[config.mk]
export PLATFORM = asap7
export DESIGN_NAME = pwm_duty_decoder
export DESIGN_NICKNAME = d
export VERILOG_FILES = /design/src/rtl/pwm_duty_decoder.sv
export SDC_FILE = /design/constraint.sdc
export NUM_CORES = 1
export LEC_CHECK = 0
export ABC_AREA = 1
export BUFFER_PORTS_ARGS = -buffer_cell BUFx2_ASAP7_75t_R
export CORE_ASPECT_RATIO = 0.7
export CORE_UTILIZATION = 60
export CORNER = BC
export CTS_CLUSTER_DIAMETER = 10
export DETAILED_ROUTE_END_ITERATION = 10
export GPL_ROUTABILITY_DRIVEN = 0
export PLACE_DENSITY = 0.86
export SETUP_SLACK_MARGIN = 40.0
export SYNTH_ARGS = -nofsm -noshare
export SYNTH_HDL_FRONTEND = slang
export SYNTH_SLANG_ARGS = --single-unit
[constraint.sdc]
# times in ps, capacitances in fF
create_clock -name tp_clk -period 1380 [get_ports tp_clk]
set_input_delay 138 -clock tp_clk [delete_from_list [all_inputs] [get_ports tp_clk]]
set_output_delay 138 -clock tp_clk [all_outputs]
set_load 5 [all_outputs]
[src/rtl/pwm_duty_decoder.sv]
// pwm_duty_decoder: recovers high time, period and 3-bit duty level of a PWM input, with timeout.
// Define PWM_DEGLITCH_EN to add a DEGLITCH-sample stability filter after the synchroniser.
module pwm_duty_decoder #(
  parameter int CNT_W   = 16,
  parameter int TIMEOUT = 60000
`ifdef PWM_DEGLITCH_EN
  ,
  parameter int DEGLITCH = 3
`endif
) (
  input  logic             tp_clk,
  input  logic             tp_rst,
  input  logic             pwm_in,
  output logic [CNT_W-1:0] high_time,
  output logic [CNT_W-1:0] period,
  output logic [2:0]       level,
  output logic             meas_valid,
  output logic             timeout
);
  typedef enum logic [1:0] {IDLE, HIGH, LOW} state_t;
  localparam logic [CNT_W-1:0] TO  = CNT_W'(TIMEOUT);
  localparam logic [CNT_W-1:0] ONE = CNT_W'(1);
  logic             sync1_q, sync2_q, s, s_prev_q, rise, fall, per_max;
  state_t           state_q;
  logic [CNT_W-1:0] hi_cnt_q, per_cnt_q, per_d, high_time_q, period_q;
  logic             meas_valid_q, timeout_q;
  logic [CNT_W+2:0] ht8, acc;
  logic [2:0]       lvl;
  always_ff @(posedge tp_clk or negedge tp_rst)
    if (!tp_rst) {sync1_q, sync2_q} <= 2'b00;
    else {sync1_q, sync2_q} <= {pwm_in, sync1_q};
`ifdef PWM_DEGLITCH_EN
  localparam int DW = $clog2(DEGLITCH + 1);
  logic [DW-1:0] dg_q;
  logic          s_q;
  // s follows the synchroniser only after DEGLITCH consecutive differing samples
  always_ff @(posedge tp_clk or negedge tp_rst)
    if (!tp_rst) begin
      dg_q <= '0;
      s_q  <= 1'b0;
    end else if (sync2_q == s_q) dg_q <= '0;
    else if (dg_q == DW'(DEGLITCH - 1)) begin
      dg_q <= '0;
      s_q  <= sync2_q;
    end else dg_q <= dg_q + 1'b1;
  assign s = s_q;
`else
  assign s = sync2_q;
`endif
  assign rise    = s & ~s_prev_q;
  assign fall    = ~s & s_prev_q;
  assign per_max = per_cnt_q == TO;
  assign per_d   = per_max ? per_cnt_q : per_cnt_q + 1'b1;
  always_ff @(posedge tp_clk or negedge tp_rst) begin
    if (!tp_rst) begin
      s_prev_q     <= 1'b0;
      state_q      <= IDLE;
      hi_cnt_q     <= '0;
      per_cnt_q    <= '0;
      high_time_q  <= '0;
      period_q     <= '0;
      meas_valid_q <= 1'b0;
      timeout_q    <= 1'b0;
    end else begin
      s_prev_q     <= s;
      meas_valid_q <= 1'b0;
      if (state_q == IDLE) begin
        if (rise) begin
          state_q   <= HIGH;
          hi_cnt_q  <= ONE;
          per_cnt_q <= ONE;
        end else if (s) per_cnt_q <= '0;
        else if (per_max) begin
          per_cnt_q    <= '0;
          high_time_q  <= '0;
          period_q     <= TO;
          meas_valid_q <= 1'b1;
          timeout_q    <= 1'b1;
        end else per_cnt_q <= per_d;
      end else if (state_q == HIGH) begin
        if (fall) begin
          state_q   <= LOW;
          per_cnt_q <= per_d;
        end else if (per_max) begin
          state_q      <= IDLE;
          hi_cnt_q     <= '0;
          per_cnt_q    <= '0;
          high_time_q  <= TO;
          period_q     <= TO;
          meas_valid_q <= 1'b1;
          timeout_q    <= 1'b1;
        end else begin
          hi_cnt_q  <= hi_cnt_q + 1'b1;
          per_cnt_q <= per_d;
        end
      end else begin
        if (rise) begin
          state_q      <= HIGH;
          high_time_q  <= hi_cnt_q;
          period_q     <= per_cnt_q;
          hi_cnt_q     <= ONE;
          per_cnt_q    <= ONE;
          meas_valid_q <= 1'b1;
          timeout_q    <= 1'b0;
        end else if (per_max) begin
          state_q      <= IDLE;
          hi_cnt_q     <= '0;
          per_cnt_q    <= '0;
          high_time_q  <= '0;
          period_q     <= TO;
          meas_valid_q <= 1'b1;
          timeout_q    <= 1'b1;
        end else per_cnt_q <= per_d;
      end
    end
  end
  // level counts the multiples k*period (k=1..7) not exceeding 8*high_time
  always_comb begin
    ht8 = {high_time_q, 3'b000};
    acc = '0;
    lvl = '0;
    for (int k = 1; k < 8; k++) begin
      acc = acc + {3'b000, period_q};
      lvl = lvl + {2'b00, ht8 >= acc};
    end
  end
  assign high_time  = high_time_q;
  assign period     = period_q;
  assign level      = (period_q == '0) ? 3'd0 : lvl;
  assign meas_valid = meas_valid_q;
  assign timeout    = timeout_q;
endmodule

==> flow_summary.html, run 1 <==
<table>
<tr><th>Metric</th><th>Value</th></tr>
<tr><th colspan="2">Status</th></tr>
<tr><td>Run status</td><td>complete, no violations</td></tr>
<tr><th colspan="2">Clocking</th></tr>
<tr><td>TritonCTS clock tree</td><td>built</td></tr>
<tr><td>Cell chosen for the clock root</td><td>BUFx4_ASAP7_75t_R</td></tr>
<tr><td>Latest clock arrival within the worst-skew pair</td><td>47 ps</td></tr>
<tr><td>Count of hold buffers inserted by post-cts repair</td><td>0</td></tr>
<tr><td>Number of CTS-inserted buffers</td><td>9</td></tr>
<tr><td>Maximum level of the CTS H-tree</td><td>3</td></tr>
<tr><td>CTS-repair resized insts</td><td>0</td></tr>
<tr><td>Maximum clock path buffer count</td><td>2</td></tr>
<tr><td>Post-CTS clock slew at the launch and capture registers of the worst setup and hold paths</td><td>17 ps</td></tr>
<tr><td>Postcts setup bufs</td><td>0</td></tr>
<tr><td>Number of sinks handled by clock tree synthesis</td><td>71</td></tr>
<tr><th colspan="2">Global route</th></tr>
<tr><td>Wire length of the first global-routing pass</td><td>4915 microns</td></tr>
<tr><td>Overall routing resource usage</td><td>12.67%</td></tr>
<tr><td>Largest net degree at the start of global routing</td><td>72</td></tr>
<tr><td>Vias in the first global route</td><td>10020</td></tr>
<tr><td>Total overflow reported by the global router</td><td>0</td></tr>
<tr><th colspan="2">Route</th></tr>
<tr><td>Number of optimization iterations in the first detailed-route pass</td><td>6</td></tr>
<tr><td>M4 routed wirelength</td><td>407 microns</td></tr>
<tr><td>Total number of vias</td><td>11140</td></tr>
<tr><td>Routed wire length</td><td>3102 microns</td></tr>
<tr><td>Average wire per cell in the routed design</td><td>2.191 microns</td></tr>
<tr><td>Remaining antenna violation count</td><td>0</td></tr>
<tr><td>Via count normalized by instance count</td><td>7.870</td></tr>
<tr><td>Length of routed wiring on M2</td><td>1110 microns</td></tr>
<tr><td>Starting DRC count in detailed routing</td><td>221</td></tr>
<tr><td>Routed length on M3</td><td>1547 microns</td></tr>
<tr><td>Remaining design rule violation count</td><td>0</td></tr>
<tr><th colspan="2">Floorplanning</th></tr>
<tr><td>Floorplan core area</td><td>230.9 sq um</td></tr>
<tr><td>Total number of placement rows</td><td>47</td></tr>
<tr><td>Number of primary I/O pins</td><td>40</td></tr>
<tr><td>Starting utilization of the core area</td><td>60.72%</td></tr>
<tr><td>Die Footprint</td><td>299.8 sq um</td></tr>
<tr><td>Die Width</td><td>20.27 microns</td></tr>
<tr><td>Vertical extent of the die</td><td>14.79 microns</td></tr>
<tr><th colspan="2">STA</th></tr>
<tr><td>Fin worst setup slack</td><td>603.1 ps</td></tr>
<tr><td>Final Max Tran Viols</td><td>0</td></tr>
<tr><td>Final period util</td><td>56.29%</td></tr>
<tr><td>Fmax</td><td>1287 MHz</td></tr>
<tr><td>Setup repair after global routing missed its margin</td><td>no</td></tr>
<tr><td>Final hold violation count</td><td>0</td></tr>
<tr><td>Count of endpoints failing setup in the final report</td><td>0</td></tr>
<tr><td>Worst slew slack as a fraction of its limit</td><td>25.27%</td></tr>
<tr><td>Setup Skew</td><td>2.893 ps</td></tr>
<tr><td>Total Neg Setup Slack</td><td>0 ps</td></tr>
<tr><td>Worst-margin pin slew</td><td>239.1 ps</td></tr>
<tr><td>Shortest period the worst path allows</td><td>776.9 ps</td></tr>
<tr><th colspan="2">Hold path</th></tr>
<tr><td>Hold Crit Class</td><td>reg2reg</td></tr>
<tr><td>Min-delay src</td><td>sync1_q</td></tr>
<tr><td>Number of stages on the worst hold path</td><td>1</td></tr>
<tr><td>Worst min-delay path endpoint</td><td>s</td></tr>
<tr><th colspan="2">Flow run</th></tr>
<tr><td>Max cap viols</td><td>0</td></tr>
<tr><th colspan="2">Setup path</th></tr>
<tr><td>Number of buffers and inverters on the critical path</td><td>3</td></tr>
<tr><td>Critical Path, Cell by Cell</td><td>XOR2x2 -&gt; XOR2x2 -&gt; INVx1 -&gt; FAx1 -&gt; FAx1 -&gt; INVx1 -&gt; FAx1 -&gt; XNOR2x2 -&gt; AND3x1 -&gt; OAI21x1 -&gt; OAI21x1 -&gt; NOR2x1 -&gt; NAND3x1 -&gt; AOI21x1 -&gt; MAJx2 -&gt; OAI21x1 -&gt; NAND2x1 -&gt; AOI21x1 -&gt; AOI21x1 -&gt; NOR2x1 -&gt; OAI21x1 -&gt; NAND3x1 -&gt; AOI21x1 -&gt; BUFx2</td></tr>
<tr><td>Maximum net fanout on the critical path</td><td>18</td></tr>
<tr><td>CP delay by family, top</td><td>adder cells</td></tr>
<tr><td>Launch point of the worst reg-to-reg path</td><td>state_q[1]</td></tr>
<tr><td>Number of logic stages on the critical path including buffering</td><td>24</td></tr>
<tr><td>R2R Path End</td><td>high_time[10]</td></tr>
<tr><td>Slack of the worst reg-to-reg path</td><td>1029 ps</td></tr>
<tr><td>Data arrival at the endpoint of the critical path</td><td>639 ps</td></tr>
<tr><td>Worst R2R Path Depth</td><td>5</td></tr>
<tr><td>Class of the most critical setup path</td><td>reg2out</td></tr>
<tr><td>Worst Path Required</td><td>1242 ps</td></tr>
<tr><td>Crit-path max cell delay</td><td>100 ps</td></tr>
<tr><td>Sort of element at the start of the critical path</td><td>flip-flop</td></tr>
<tr><td>Crit path capture type</td><td>primary output</td></tr>
<tr><td>CP max-delay cell</td><td>DFFASRHQNx1_ASAP7_75t_R</td></tr>
<tr><th colspan="2">Place</th></tr>
<tr><td>Worst-case setup slack after placement</td><td>661.7 ps</td></tr>
<tr><td>Post-placement cell area</td><td>145.0 sq um</td></tr>
<tr><td>Cell count after placement</td><td>1400</td></tr>
<tr><td>Post-detail-place hpwl</td><td>2540 microns</td></tr>
<tr><td>Port buffer count</td><td>39</td></tr>
<tr><th colspan="2">Yosys</th></tr>
<tr><td>Combined area of all synthesized cells</td><td>140.2 sq um</td></tr>
<tr><td>Gate Count Post-Synth</td><td>1246</td></tr>
<tr><td>Warnings, synthesis</td><td>1</td></tr>
<tr><td>Adder and majority cell fraction of the synthesized area</td><td>2.662%</td></tr>
<tr><td>XOR/XNOR Fraction of Synth Area</td><td>6.062%</td></tr>
<tr><td>Syn_area_per_cell</td><td>0.1125 sq um</td></tr>
<tr><td>Post-synthesis share of cell area spent on and, or, nand and nor gates</td><td>30.29%</td></tr>
<tr><td>Count of cell types in the netlist</td><td>41</td></tr>
<tr><td>Flip-flop and latch count after synthesis</td><td>71</td></tr>
<tr><td>Share of flip-flops with an asynchronous set or reset after synthesis</td><td>100.0%</td></tr>
<tr><td>Most instantiated flip-flop cell in the synthesis netlist</td><td>DFFASRHQNx1_ASAP7_75t_R</td></tr>
<tr><td>Sequential share of the synthesized area</td><td>19.20%</td></tr>
<tr><td>Dominant combinational cell family by area after synthesis</td><td>compound AO/OA/AOI/OAI gates</td></tr>
<tr><td>Complex-gate fraction of the synthesized area</td><td>31.79%</td></tr>
<tr><th colspan="2">Power</th></tr>
<tr><td>Ratio of total power to cell area</td><td>7493 nW/um^2</td></tr>
<tr><td>Maximum VDD drop</td><td>1.926 mV</td></tr>
<tr><td>Total power</td><td>1.100 mW</td></tr>
<tr><td>Leakage power summed over all cells</td><td>84.73 nW</td></tr>
<tr><th colspan="2">Cells and area</th></tr>
<tr><td>Post-route non-filler standard cell count</td><td>1416</td></tr>
<tr><td>Diodes inserted</td><td>0</td></tr>
<tr><td>Final instance area</td><td>146.8 sq um</td></tr>
<tr><td>Fraction of layout cells with a size suffix above 1</td><td>19.44%</td></tr>
<tr><td>Fin nets</td><td>1328</td></tr>
<tr><td>Most common library cell in the layout ignoring fill and taps</td><td>INVx1_ASAP7_75t_R</td></tr>
<tr><td>Commonest non-fill, non-tap cells in the layout</td><td>INVx1_ASAP7_75t_R (222), NOR2x1_ASAP7_75t_R (145), NAND2x1_ASAP7_75t_R (115), OAI21x1_ASAP7_75t_R (99), AOI21x1_ASAP7_75t_R (98)</td></tr>
<tr><td>Area overhead of the layout relative to synthesis</td><td>4.679%</td></tr>
</table>
registers in the layout, summed over array words and instances (netlist names):
register and cells:
hi_cnt_q 16, high_time 16, meas_valid 1, per_cnt_q 16, period 16, s 1
s_prev_q 1, state_q 2, sync1_q 1, timeout 1
routing by layer:
metal / GRT usage (%) / share of wire (%)
M7: 0 / 0
M6: 0 / 0
M5: 1.491 / 1.2
M4: 2.022 / 13
M3: 26.30 / 50
M2: 31.19 / 36
logic make-up after synthesis:
kind of cell / Yosys count
simple gates: 432
compound gates: 388
buf+inv: 277
flops: 71
xor+xnor: 53
fa+ha+maj: 24
other cells: 1
where the power goes:
group	switching, mW	total, mW	internal, mW	leakage (nW)
clock	0.0280	0.0564	0.0285	1.45
combinational	0.554	0.904	0.349	75.6
sequential	0.0596	0.140	0.0803	7.65
total	0.642	1.10	0.458	84.7
cell type report:
cell class              count  area [sq um]
multi-input cells         897         99.28
well taps                  94         2.741
tie cells                  71         3.106
clock buffers              12         1.502
repair buffers             39         2.843
inverters                 228         10.07
flip-flops and latches     71         26.91
clock inverters             4        0.3208
fillers                  1210         84.16
cells in the mapped netlist (5+ instances only):
cell | n | area share, %
XNOR2x2_ASAP7_75t_R | 19 | 2.2
AND2x2_ASAP7_75t_R | 45 | 2.8
AND3x1_ASAP7_75t_R | 40 | 2.5
OAI21x1_ASAP7_75t_R | 99 | 8.2
OA22x2_ASAP7_75t_R | 5 | 0.52
NAND3x1_ASAP7_75t_R | 28 | 3.2
OR4x1_ASAP7_75t_R | 7 | 0.51
AOI21x1_ASAP7_75t_R | 98 | 8.2
NOR3x1_ASAP7_75t_R | 8 | 0.92
FAx1_ASAP7_75t_R | 8 | 1.2
INVx1_ASAP7_75t_R | 222 | 6.9
AO32x1_ASAP7_75t_R | 25 | 2.1
AO22x1_ASAP7_75t_R | 12 | 1.1
OA21x2_ASAP7_75t_R | 41 | 3.0
AOI22x1_ASAP7_75t_R | 25 | 2.6
MAJx2_ASAP7_75t_R | 16 | 1.5
OAI22x1_ASAP7_75t_R | 7 | 0.73
NAND2x2_ASAP7_75t_R | 9 | 0.94
OR2x2_ASAP7_75t_R | 5 | 0.31
INVx2_ASAP7_75t_R | 5 | 0.21
BUFx3_ASAP7_75t_R | 7 | 0.44
OR5x1_ASAP7_75t_R | 9 | 0.75
NAND2x1_ASAP7_75t_R | 115 | 7.2
XOR2x2_ASAP7_75t_R | 34 | 3.9
OA211x2_ASAP7_75t_R | 10 | 0.83
NOR2x2_ASAP7_75t_R | 10 | 1.0
NOR2x1_ASAP7_75t_R | 145 | 9.0
BUFx2_ASAP7_75t_R | 38 | 2.0
DFFASRHQNx1_ASAP7_75t_R | 71 | 19
AO21x1_ASAP7_75t_R | 58 | 3.6
stage by stage:
| stage | hold slack [ps] | util (%) |
|---|---|---|
| after global placement | 31.82 | 62.77 |
| after global routing | 33.19 | 63.56 |
| after floorplan | 30.83 | - |
| after CTS | 32.31 | 63.56 |
| after detailed placement | 32.14 | 62.77 |
| final | 31.79 | 63.56 |
worst register-to-register path, delay by kind of cell, from the launching register on:
family                 cells  stage delay [ps]
DFF                        1               52
buffers and inverters      2              115
and+or+nand+nor            2              157
AOI/OAI and AO/OA          1               22
worst max path at each step:
stage               startpoint       end  slack [ps]
floorplan            period[2]  level[0]         735
global placement     period[3]  level[0]         674
detailed placement   period[3]  level[0]         662
CTS                  period[3]  level[0]         609
global route         period[3]  level[0]         580
finish               period[3]  level[0]         603
(Power assumes the default switching activity.)
==> run 2: changes to the inputs <==
CORE_UTILIZATION = 58   (was 60)
PLACE_DENSITY = 0.87   (was 0.86)
clock period = 690 ps   (was 1380 ps; I/O delays follow)
==> run 2 against run 1 <==
Global-route usage down 0.49 points. Design area up 0.94%. Clock skew up 0.41 ps. Clock power up 91%. Critical path type unchanged. Largest power group unchanged. Highest routed layer unchanged.
==> flow_summary.html, run 2 (synthesis results as in run 1) <==
<table>
<tr><th>Metric</th><th>Value</th></tr>
<tr><th colspan="2">Setup path</th></tr>
<tr><td>Slack of the worst reg-to-reg path</td><td>339 ps</td></tr>
<tr><td>Sort of element at the start of the critical path</td><td>flip-flop</td></tr>
<tr><td>Data arrival at the endpoint of the critical path</td><td>560 ps</td></tr>
<tr><td>Worst R2R Path Depth</td><td>5</td></tr>
<tr><td>Worst Path Required</td><td>621 ps</td></tr>
<tr><td>Launch point of the worst reg-to-reg path</td><td>state_q[1]</td></tr>
<tr><td>Crit path capture type</td><td>primary output</td></tr>
<tr><td>Maximum net fanout on the critical path</td><td>17</td></tr>
<tr><td>Class of the most critical setup path</td><td>reg2out</td></tr>
<tr><td>R2R Path End</td><td>high_time[10]</td></tr>
<tr><th colspan="2">Route</th></tr>
<tr><td>Remaining antenna violation count</td><td>0</td></tr>
<tr><td>Routed wire length</td><td>3109 microns</td></tr>
<tr><td>Remaining design rule violation count</td><td>0</td></tr>
<tr><td>Total number of vias</td><td>11110</td></tr>
<tr><td>Via count normalized by instance count</td><td>7.772</td></tr>
<tr><td>Starting DRC count in detailed routing</td><td>200</td></tr>
<tr><td>Average wire per cell in the routed design</td><td>2.174 microns</td></tr>
<tr><td>Number of optimization iterations in the first detailed-route pass</td><td>4</td></tr>
<tr><th colspan="2">STA</th></tr>
<tr><td>Worst slew slack as a fraction of its limit</td><td>20.44%</td></tr>
<tr><td>Shortest period the worst path allows</td><td>628.9 ps</td></tr>
<tr><td>Setup Skew</td><td>3.308 ps</td></tr>
<tr><td>Worst Hold Margin</td><td>21.24 ps</td></tr>
<tr><td>Fin worst setup slack</td><td>61.07 ps</td></tr>
<tr><td>Worst-margin pin slew</td><td>254.6 ps</td></tr>
<tr><td>Count of endpoints failing setup in the final report</td><td>0</td></tr>
<tr><td>Setup repair after global routing missed its margin</td><td>no</td></tr>
<tr><td>Final Max Tran Viols</td><td>0</td></tr>
<tr><td>Fmax</td><td>1590 MHz</td></tr>
<tr><td>Total Neg Setup Slack</td><td>0 ps</td></tr>
<tr><td>Final hold violation count</td><td>0</td></tr>
<tr><td>Final period util</td><td>91.15%</td></tr>
<tr><th colspan="2">Global route</th></tr>
<tr><td>Vias in the first global route</td><td>10020</td></tr>
<tr><td>Overall routing resource usage</td><td>12.18%</td></tr>
<tr><td>Total overflow reported by the global router</td><td>0</td></tr>
<tr><td>Largest net degree at the start of global routing</td><td>72</td></tr>
<tr><td>Wire length of the first global-routing pass</td><td>4949 microns</td></tr>
<tr><th colspan="2">Floorplanning</th></tr>
<tr><td>Total number of placement rows</td><td>47</td></tr>
<tr><td>Vertical extent of the die</td><td>15.01 microns</td></tr>
<tr><td>Die Footprint</td><td>308.9 sq um</td></tr>
<tr><td>Floorplan core area</td><td>235.0 sq um</td></tr>
<tr><td>Number of primary I/O pins</td><td>40</td></tr>
<tr><td>Die Width</td><td>20.58 microns</td></tr>
<tr><td>Starting utilization of the core area</td><td>59.66%</td></tr>
<tr><th colspan="2">Hold path</th></tr>
<tr><td>Min-delay src</td><td>pwm_in</td></tr>
<tr><td>Worst min-delay path endpoint</td><td>sync1_q</td></tr>
<tr><td>Number of stages on the worst hold path</td><td>1</td></tr>
<tr><td>Hold Crit Class</td><td>in2reg</td></tr>
<tr><th colspan="2">Clocking</th></tr>
<tr><td>Maximum clock path buffer count</td><td>2</td></tr>
<tr><td>Latest clock arrival within the worst-skew pair</td><td>47 ps</td></tr>
<tr><td>Number of sinks handled by clock tree synthesis</td><td>71</td></tr>
<tr><td>Cell chosen for the clock root</td><td>BUFx4_ASAP7_75t_R</td></tr>
<tr><td>TritonCTS clock tree</td><td>built</td></tr>
<tr><td>Count of hold buffers inserted by post-cts repair</td><td>0</td></tr>
<tr><td>Maximum level of the CTS H-tree</td><td>3</td></tr>
<tr><td>Number of CTS-inserted buffers</td><td>9</td></tr>
<tr><td>Post-CTS clock slew at the launch and capture registers of the worst setup and hold paths</td><td>15 ps</td></tr>
<tr><th colspan="2">Flow run</th></tr>
<tr><td>Max cap viols</td><td>0</td></tr>
<tr><th colspan="2">Cells and area</th></tr>
<tr><td>Final core occ</td><td>63.04%</td></tr>
<tr><td>Number of inserted filler cells in the final layout</td><td>1205</td></tr>
<tr><td>Area of combinational cells with multiple inputs</td><td>99.33 sq um</td></tr>
<tr><td>Area overhead of the layout relative to synthesis</td><td>5.667%</td></tr>
<tr><td>Post-route non-filler standard cell count</td><td>1430</td></tr>
<tr><td>Final instance area</td><td>148.2 sq um</td></tr>
<tr><td>Total area of sequential cells</td><td>26.91 sq um</td></tr>
<tr><td>Fin nets</td><td>1345</td></tr>
<tr><td>Fraction of layout cells with a size suffix above 1</td><td>20.36%</td></tr>
<tr><td>Diodes inserted</td><td>0</td></tr>
<tr><td>Commonest non-fill, non-tap cells in the layout</td><td>INVx1_ASAP7_75t_R (222), NOR2x1_ASAP7_75t_R (145), NAND2x1_ASAP7_75t_R (114), OAI21x1_ASAP7_75t_R (99), AOI21x1_ASAP7_75t_R (98)</td></tr>
<tr><td>Most common library cell in the layout ignoring fill and taps</td><td>INVx1_ASAP7_75t_R</td></tr>
<tr><th colspan="2">Power</th></tr>
<tr><td>Leakage power summed over all cells</td><td>86.48 nW</td></tr>
<tr><td>Maximum VDD drop</td><td>3.532 mV</td></tr>
<tr><td>Total power</td><td>2.216 mW</td></tr>
<tr><td>Ratio of total power to cell area</td><td>14960 nW/um^2</td></tr>
<tr><th colspan="2">Place</th></tr>
<tr><td>Port buffer count</td><td>39</td></tr>
<tr><td>Post-placement cell area</td><td>145.6 sq um</td></tr>
<tr><td>Worst-case setup slack after placement</td><td>68.23 ps</td></tr>
<tr><td>Cell count after placement</td><td>1407</td></tr>
<tr><td>Post-detail-place hpwl</td><td>2558 microns</td></tr>
<tr><th colspan="2">Status</th></tr>
<tr><td>Run status</td><td>complete, no violations</td></tr>
</table>
## run 2: changes by cell type in the layout (fill, tap and decap cells not counted), sizes merged
cell	change
INV	-4
BUF	+18
## run 2: worst max-delay path: stages, from the launching register on
cell and delay, ps:
DFFASRHQNx1_ASAP7_75t_R 49, BUFx4f_ASAP7_75t_R 29, OAI21x1_ASAP7_75t_R 17, NAND2x2_ASAP7_75t_R 23
XOR2x2_ASAP7_75t_R 39, INVx1_ASAP7_75t_R 14, FAx1_ASAP7_75t_R 25, INVx1_ASAP7_75t_R 21
FAx1_ASAP7_75t_R 51, XNOR2x2_ASAP7_75t_R 28, AND3x1_ASAP7_75t_R 25, OAI21x1_ASAP7_75t_R 12
NOR3x1_ASAP7_75t_R 12, NOR2x1_ASAP7_75t_R 17, NAND3x1_ASAP7_75t_R 19, AOI21x1_ASAP7_75t_R 8
MAJx2_ASAP7_75t_R 22, OAI21x1_ASAP7_75t_R 10, NAND2x1_ASAP7_75t_R 8, AOI21x1_ASAP7_75t_R 10
AOI21x1_ASAP7_75t_R 9, NOR2x1_ASAP7_75t_R 10, OAI21x1_ASAP7_75t_R 9, NAND3x1_ASAP7_75t_R 12
AOI21x1_ASAP7_75t_R 8, BUFx2_ASAP7_75t_R 20
## run 2: per-layer routing
metal  vias to the layer above  track usage, %  routed length, microns
M1                        4213               -                       -
M2                        6029           30.58                    1143
M3                         817           24.02                    1496
M4                          55           2.526                     420
M5                           0           1.977                      48
M6                           0               0                       0
M7                           -               0                       0
## run 2: worst max-delay path by stage
stage / slack, ps / depth (start not counted) / startpoint / end
floorplan: 114 / 25 / period[2] / level[0]
global placement: 83 / 24 / period[2] / level[0]
detailed placement: 68 / 24 / period[2] / level[0]
CTS: 47 / 25 / period[2] / level[0]
global route: 40 / 25 / period[2] / level[0]
finish: 61 / 25 / period[3] / level[0]
## run 2: area by class of cell
class,count,share of cell area [%]
clock buffer,13,1.102
inverter,228,6.800
multi-input combinational,897,67.04
sequential,71,18.17
tap,94,1.850
tie,71,2.096
timing repair buffer,56,2.942
## run 2: timing repair
action / CTS / global route
setup buffers: 3 / 7
pin swaps: 0 / 3
setup endpoints to repair: 1 / 1
gates resized for setup: 0 / 2
## run 2: power by group
| part | internal, mW | switching [mW] |
|---|---|---|
| Sequential | 0.161 | 0.0924 |
| Clock | 0.0588 | 0.0492 |
| Combinational | 0.715 | 1.14 |
==> run 3: changes to the inputs <==
CORE_UTILIZATION = 60   (was 58)
PLACE_DENSITY = 0.86   (was 0.87)
clock period = 800 ps   (was 690 ps; I/O delays follow)
==> run 3 against run 2 <==
Critical path depth fell by 1. Non-clock buffer count fell by 16. Wire length fell by 1.3%. Final cell count fell by 0.91%. Combinational power fell by 16%. Highest routed layer unchanged.
==> flow_summary.html, run 3 (synthesis results as in run 1) <==
<table>
<tr><th>Metric</th><th>Value</th></tr>
<tr><th colspan="2">Clocking</th></tr>
<tr><td>Maximum level of the CTS H-tree</td><td>3</td></tr>
<tr><td>Number of CTS-inserted buffers</td><td>9</td></tr>
<tr><td>Latest clock arrival within the worst-skew pair</td><td>47 ps</td></tr>
<tr><td>Count of hold buffers inserted by post-cts repair</td><td>0</td></tr>
<tr><td>TritonCTS clock tree</td><td>built</td></tr>
<tr><td>Number of sinks handled by clock tree synthesis</td><td>71</td></tr>
<tr><td>Cell chosen for the clock root</td><td>BUFx4_ASAP7_75t_R</td></tr>
<tr><td>CTS-repair resized insts</td><td>0</td></tr>
<tr><td>Maximum clock path buffer count</td><td>2</td></tr>
<tr><td>Postcts setup bufs</td><td>0</td></tr>
<tr><td>Post-CTS clock slew at the launch and capture registers of the worst setup and hold paths</td><td>17 ps</td></tr>
<tr><th colspan="2">Global route</th></tr>
<tr><td>GRT M4 Usage</td><td>2.387%</td></tr>
<tr><td>Wire length of the first global-routing pass</td><td>4839 microns</td></tr>
<tr><td>M3 layer usage reported by global route</td><td>25.38%</td></tr>
<tr><td>Total overflow reported by the global router</td><td>0</td></tr>
<tr><td>Most heavily used metal layer in global routing</td><td>M2</td></tr>
<tr><td>Largest net degree at the start of global routing</td><td>72</td></tr>
<tr><td>Overall routing resource usage</td><td>12.49%</td></tr>
<tr><td>Global-route M2 utilization</td><td>30.88%</td></tr>
<tr><td>Vias in the first global route</td><td>9849</td></tr>
<tr><th colspan="2">STA</th></tr>
<tr><td>Worst slew slack as a fraction of its limit</td><td>18.28%</td></tr>
<tr><td>Setup Skew</td><td>3.155 ps</td></tr>
<tr><td>Setup repair after global routing missed its margin</td><td>no</td></tr>
<tr><td>Total Neg Setup Slack</td><td>0 ps</td></tr>
<tr><td>Final hold violation count</td><td>0</td></tr>
<tr><td>Final Max Tran Viols</td><td>0</td></tr>
<tr><td>Worst-margin pin slew</td><td>261.5 ps</td></tr>
<tr><td>Count of endpoints failing setup in the final report</td><td>0</td></tr>
<tr><td>Shortest period the worst path allows</td><td>705.9 ps</td></tr>
<tr><td>Fmax</td><td>1417 MHz</td></tr>
<tr><td>Final period util</td><td>88.24%</td></tr>
<tr><td>Fin worst setup slack</td><td>94.08 ps</td></tr>
<tr><th colspan="2">Place</th></tr>
<tr><td>Port buffer count</td><td>39</td></tr>
<tr><td>Worst-case setup slack after placement</td><td>152.1 ps</td></tr>
<tr><td>Post-detail-place hpwl</td><td>2516 microns</td></tr>
<tr><th colspan="2">Floorplanning</th></tr>
<tr><td>Die Width</td><td>20.27 microns</td></tr>
<tr><td>Total number of placement rows</td><td>47</td></tr>
<tr><td>Die Footprint</td><td>299.8 sq um</td></tr>
<tr><td>Floorplan core area</td><td>230.9 sq um</td></tr>
<tr><td>Number of primary I/O pins</td><td>40</td></tr>
<tr><td>Vertical extent of the die</td><td>14.79 microns</td></tr>
<tr><td>Starting utilization of the core area</td><td>60.72%</td></tr>
<tr><th colspan="2">Setup path</th></tr>
<tr><td>Worst Path Required</td><td>720 ps</td></tr>
<tr><td>Maximum net fanout on the critical path</td><td>12</td></tr>
<tr><td>Crit path capture type</td><td>primary output</td></tr>
<tr><td>Sort of element at the start of the critical path</td><td>flip-flop</td></tr>
<tr><td>Class of the most critical setup path</td><td>reg2out</td></tr>
<tr><td>Data arrival at the endpoint of the critical path</td><td>626 ps</td></tr>
<tr><th colspan="2">Power</th></tr>
<tr><td>Leakage power summed over all cells</td><td>85.08 nW</td></tr>
<tr><td>Ratio of total power to cell area</td><td>12950 nW/um^2</td></tr>
<tr><td>Maximum VDD drop</td><td>3.110 mV</td></tr>
<tr><th colspan="2">Cells and area</th></tr>
<tr><td>Number of inserted filler cells in the final layout</td><td>1240</td></tr>
<tr><td>Fin nets</td><td>1329</td></tr>
<tr><td>Most common library cell in the layout ignoring fill and taps</td><td>INVx1_ASAP7_75t_R</td></tr>
<tr><td>Diodes inserted</td><td>0</td></tr>
<tr><td>Commonest non-fill, non-tap cells in the layout</td><td>INVx1_ASAP7_75t_R (222), NOR2x1_ASAP7_75t_R (145), NAND2x1_ASAP7_75t_R (115), OAI21x1_ASAP7_75t_R (99), AOI21x1_ASAP7_75t_R (98)</td></tr>
<tr><td>Fraction of layout cells with a size suffix above 1</td><td>19.50%</td></tr>
<tr><td>Area overhead of the layout relative to synthesis</td><td>4.908%</td></tr>
<tr><th colspan="2">Route</th></tr>
<tr><td>Starting DRC count in detailed routing</td><td>259</td></tr>
<tr><td>Routed wire length</td><td>3069 microns</td></tr>
<tr><td>Average wire per cell in the routed design</td><td>2.166 microns</td></tr>
<tr><td>Remaining antenna violation count</td><td>0</td></tr>
<tr><td>Via count normalized by instance count</td><td>7.764</td></tr>
<tr><td>Number of optimization iterations in the first detailed-route pass</td><td>6</td></tr>
<tr><td>Total number of vias</td><td>11000</td></tr>
<tr><td>Remaining design rule violation count</td><td>0</td></tr>
<tr><th colspan="2">Status</th></tr>
<tr><td>Run status</td><td>complete, no violations</td></tr>
<tr><th colspan="2">Flow run</th></tr>
<tr><td>Max cap viols</td><td>0</td></tr>
<tr><th colspan="2">Hold path</th></tr>
<tr><td>Hold Crit Class</td><td>in2reg</td></tr>
</table>
-- run 3: cell type report --
cell class,count,area (sq um),share of cell area (%)
multi-input cells,897,99.28,67.49
flip-flops and latches,71,26.91,18.30
inverters,228,10.07,6.849
tie cells,71,3.106,2.111
repair buffers,40,2.931,1.992
well taps,94,2.741,1.863
clock buffers,15,1.983,1.348
clock inverters,1,0.07290,0.04956
-- run 3: path summary, 6_finish.rpt --
kind | start | end | slack, ps | cells after the start
setup reg to reg | state_q[1] | high_time[10] | 445 | 5
max in group asynchronous | tp_rst | high_time[12] | 666 | 1
min in group asynchronous | tp_rst | state_q[0] | 69 | 1
hold / removal | pwm_in | sync1_q | 30 | 1
hold reg to reg | sync1_q | s | 32 | 1
setup / recovery | period[2] | level[0] | 94 | 24
-- run 3: per-layer routing --
metal  part of all wire (%)  vias to the layer above  wire length, microns
M1                        -                     4184                     -
M2                       36                     5959                  1096
M3                       49                      801                  1508
M4                       14                       58                   416
M5                      1.5                        0                    47
M6                        0                        0                     0
M7                        0                        -                     0
-- run 3: report_power, final --
group	leakage [nW]	internal [mW]	total [mW]	switching (mW)
sequential	7.65	0.139	0.236	0.0976
combinational	75.7	0.602	1.56	0.959
clock	1.69	0.0624	0.108	0.0456
-- run 3: metrics by stage --
| step | utilization (%) | total power, mW | hold WS [ps] | std cells | instance area (sq um) |
|---|---|---|---|---|---|
| final | 63.70 | 1.905 | 30.01 | 1417 | 147.1 |
| after global routing | 63.70 | 1.976 | 27.61 | 1417 | 147.1 |
| after CTS | 63.70 | 1.896 | 30.01 | 1417 | 147.1 |
| after detailed placement | 62.81 | 1.787 | 31.93 | 1401 | 145.0 |
| after global placement | 62.81 | 1.766 | 31.72 | 1401 | 145.0 |
| after floorplan | - | 1.637 | 30.83 | 1316 | 143.3 |
-- run 3: worst max-delay path: stages, from the launching register on --
cell and delay, ps:
DFFASRHQNx1_ASAP7_75t_R 79, AOI21x1_ASAP7_75t_R 49, XOR2x2_ASAP7_75t_R 42, INVx1_ASAP7_75t_R 13, FAx1_ASAP7_75t_R 35, FAx1_ASAP7_75t_R 35, INVx1_ASAP7_75t_R 24, FAx1_ASAP7_75t_R 49
XNOR2x2_ASAP7_75t_R 28, AND3x1_ASAP7_75t_R 26, OAI21x1_ASAP7_75t_R 13, NOR3x1_ASAP7_75t_R 11, NOR2x1_ASAP7_75t_R 17, NAND3x1_ASAP7_75t_R 19, AOI21x1_ASAP7_75t_R 8, MAJx2_ASAP7_75t_R 22
OAI21x1_ASAP7_75t_R 10, NAND2x1_ASAP7_75t_R 9, AOI21x1_ASAP7_75t_R 10, AOI21x1_ASAP7_75t_R 9, NOR2x1_ASAP7_75t_R 11, OAI21x1_ASAP7_75t_R 9, NAND3x1_ASAP7_75t_R 12, AOI21x1_ASAP7_75t_R 9
BUFx2_ASAP7_75t_R 20
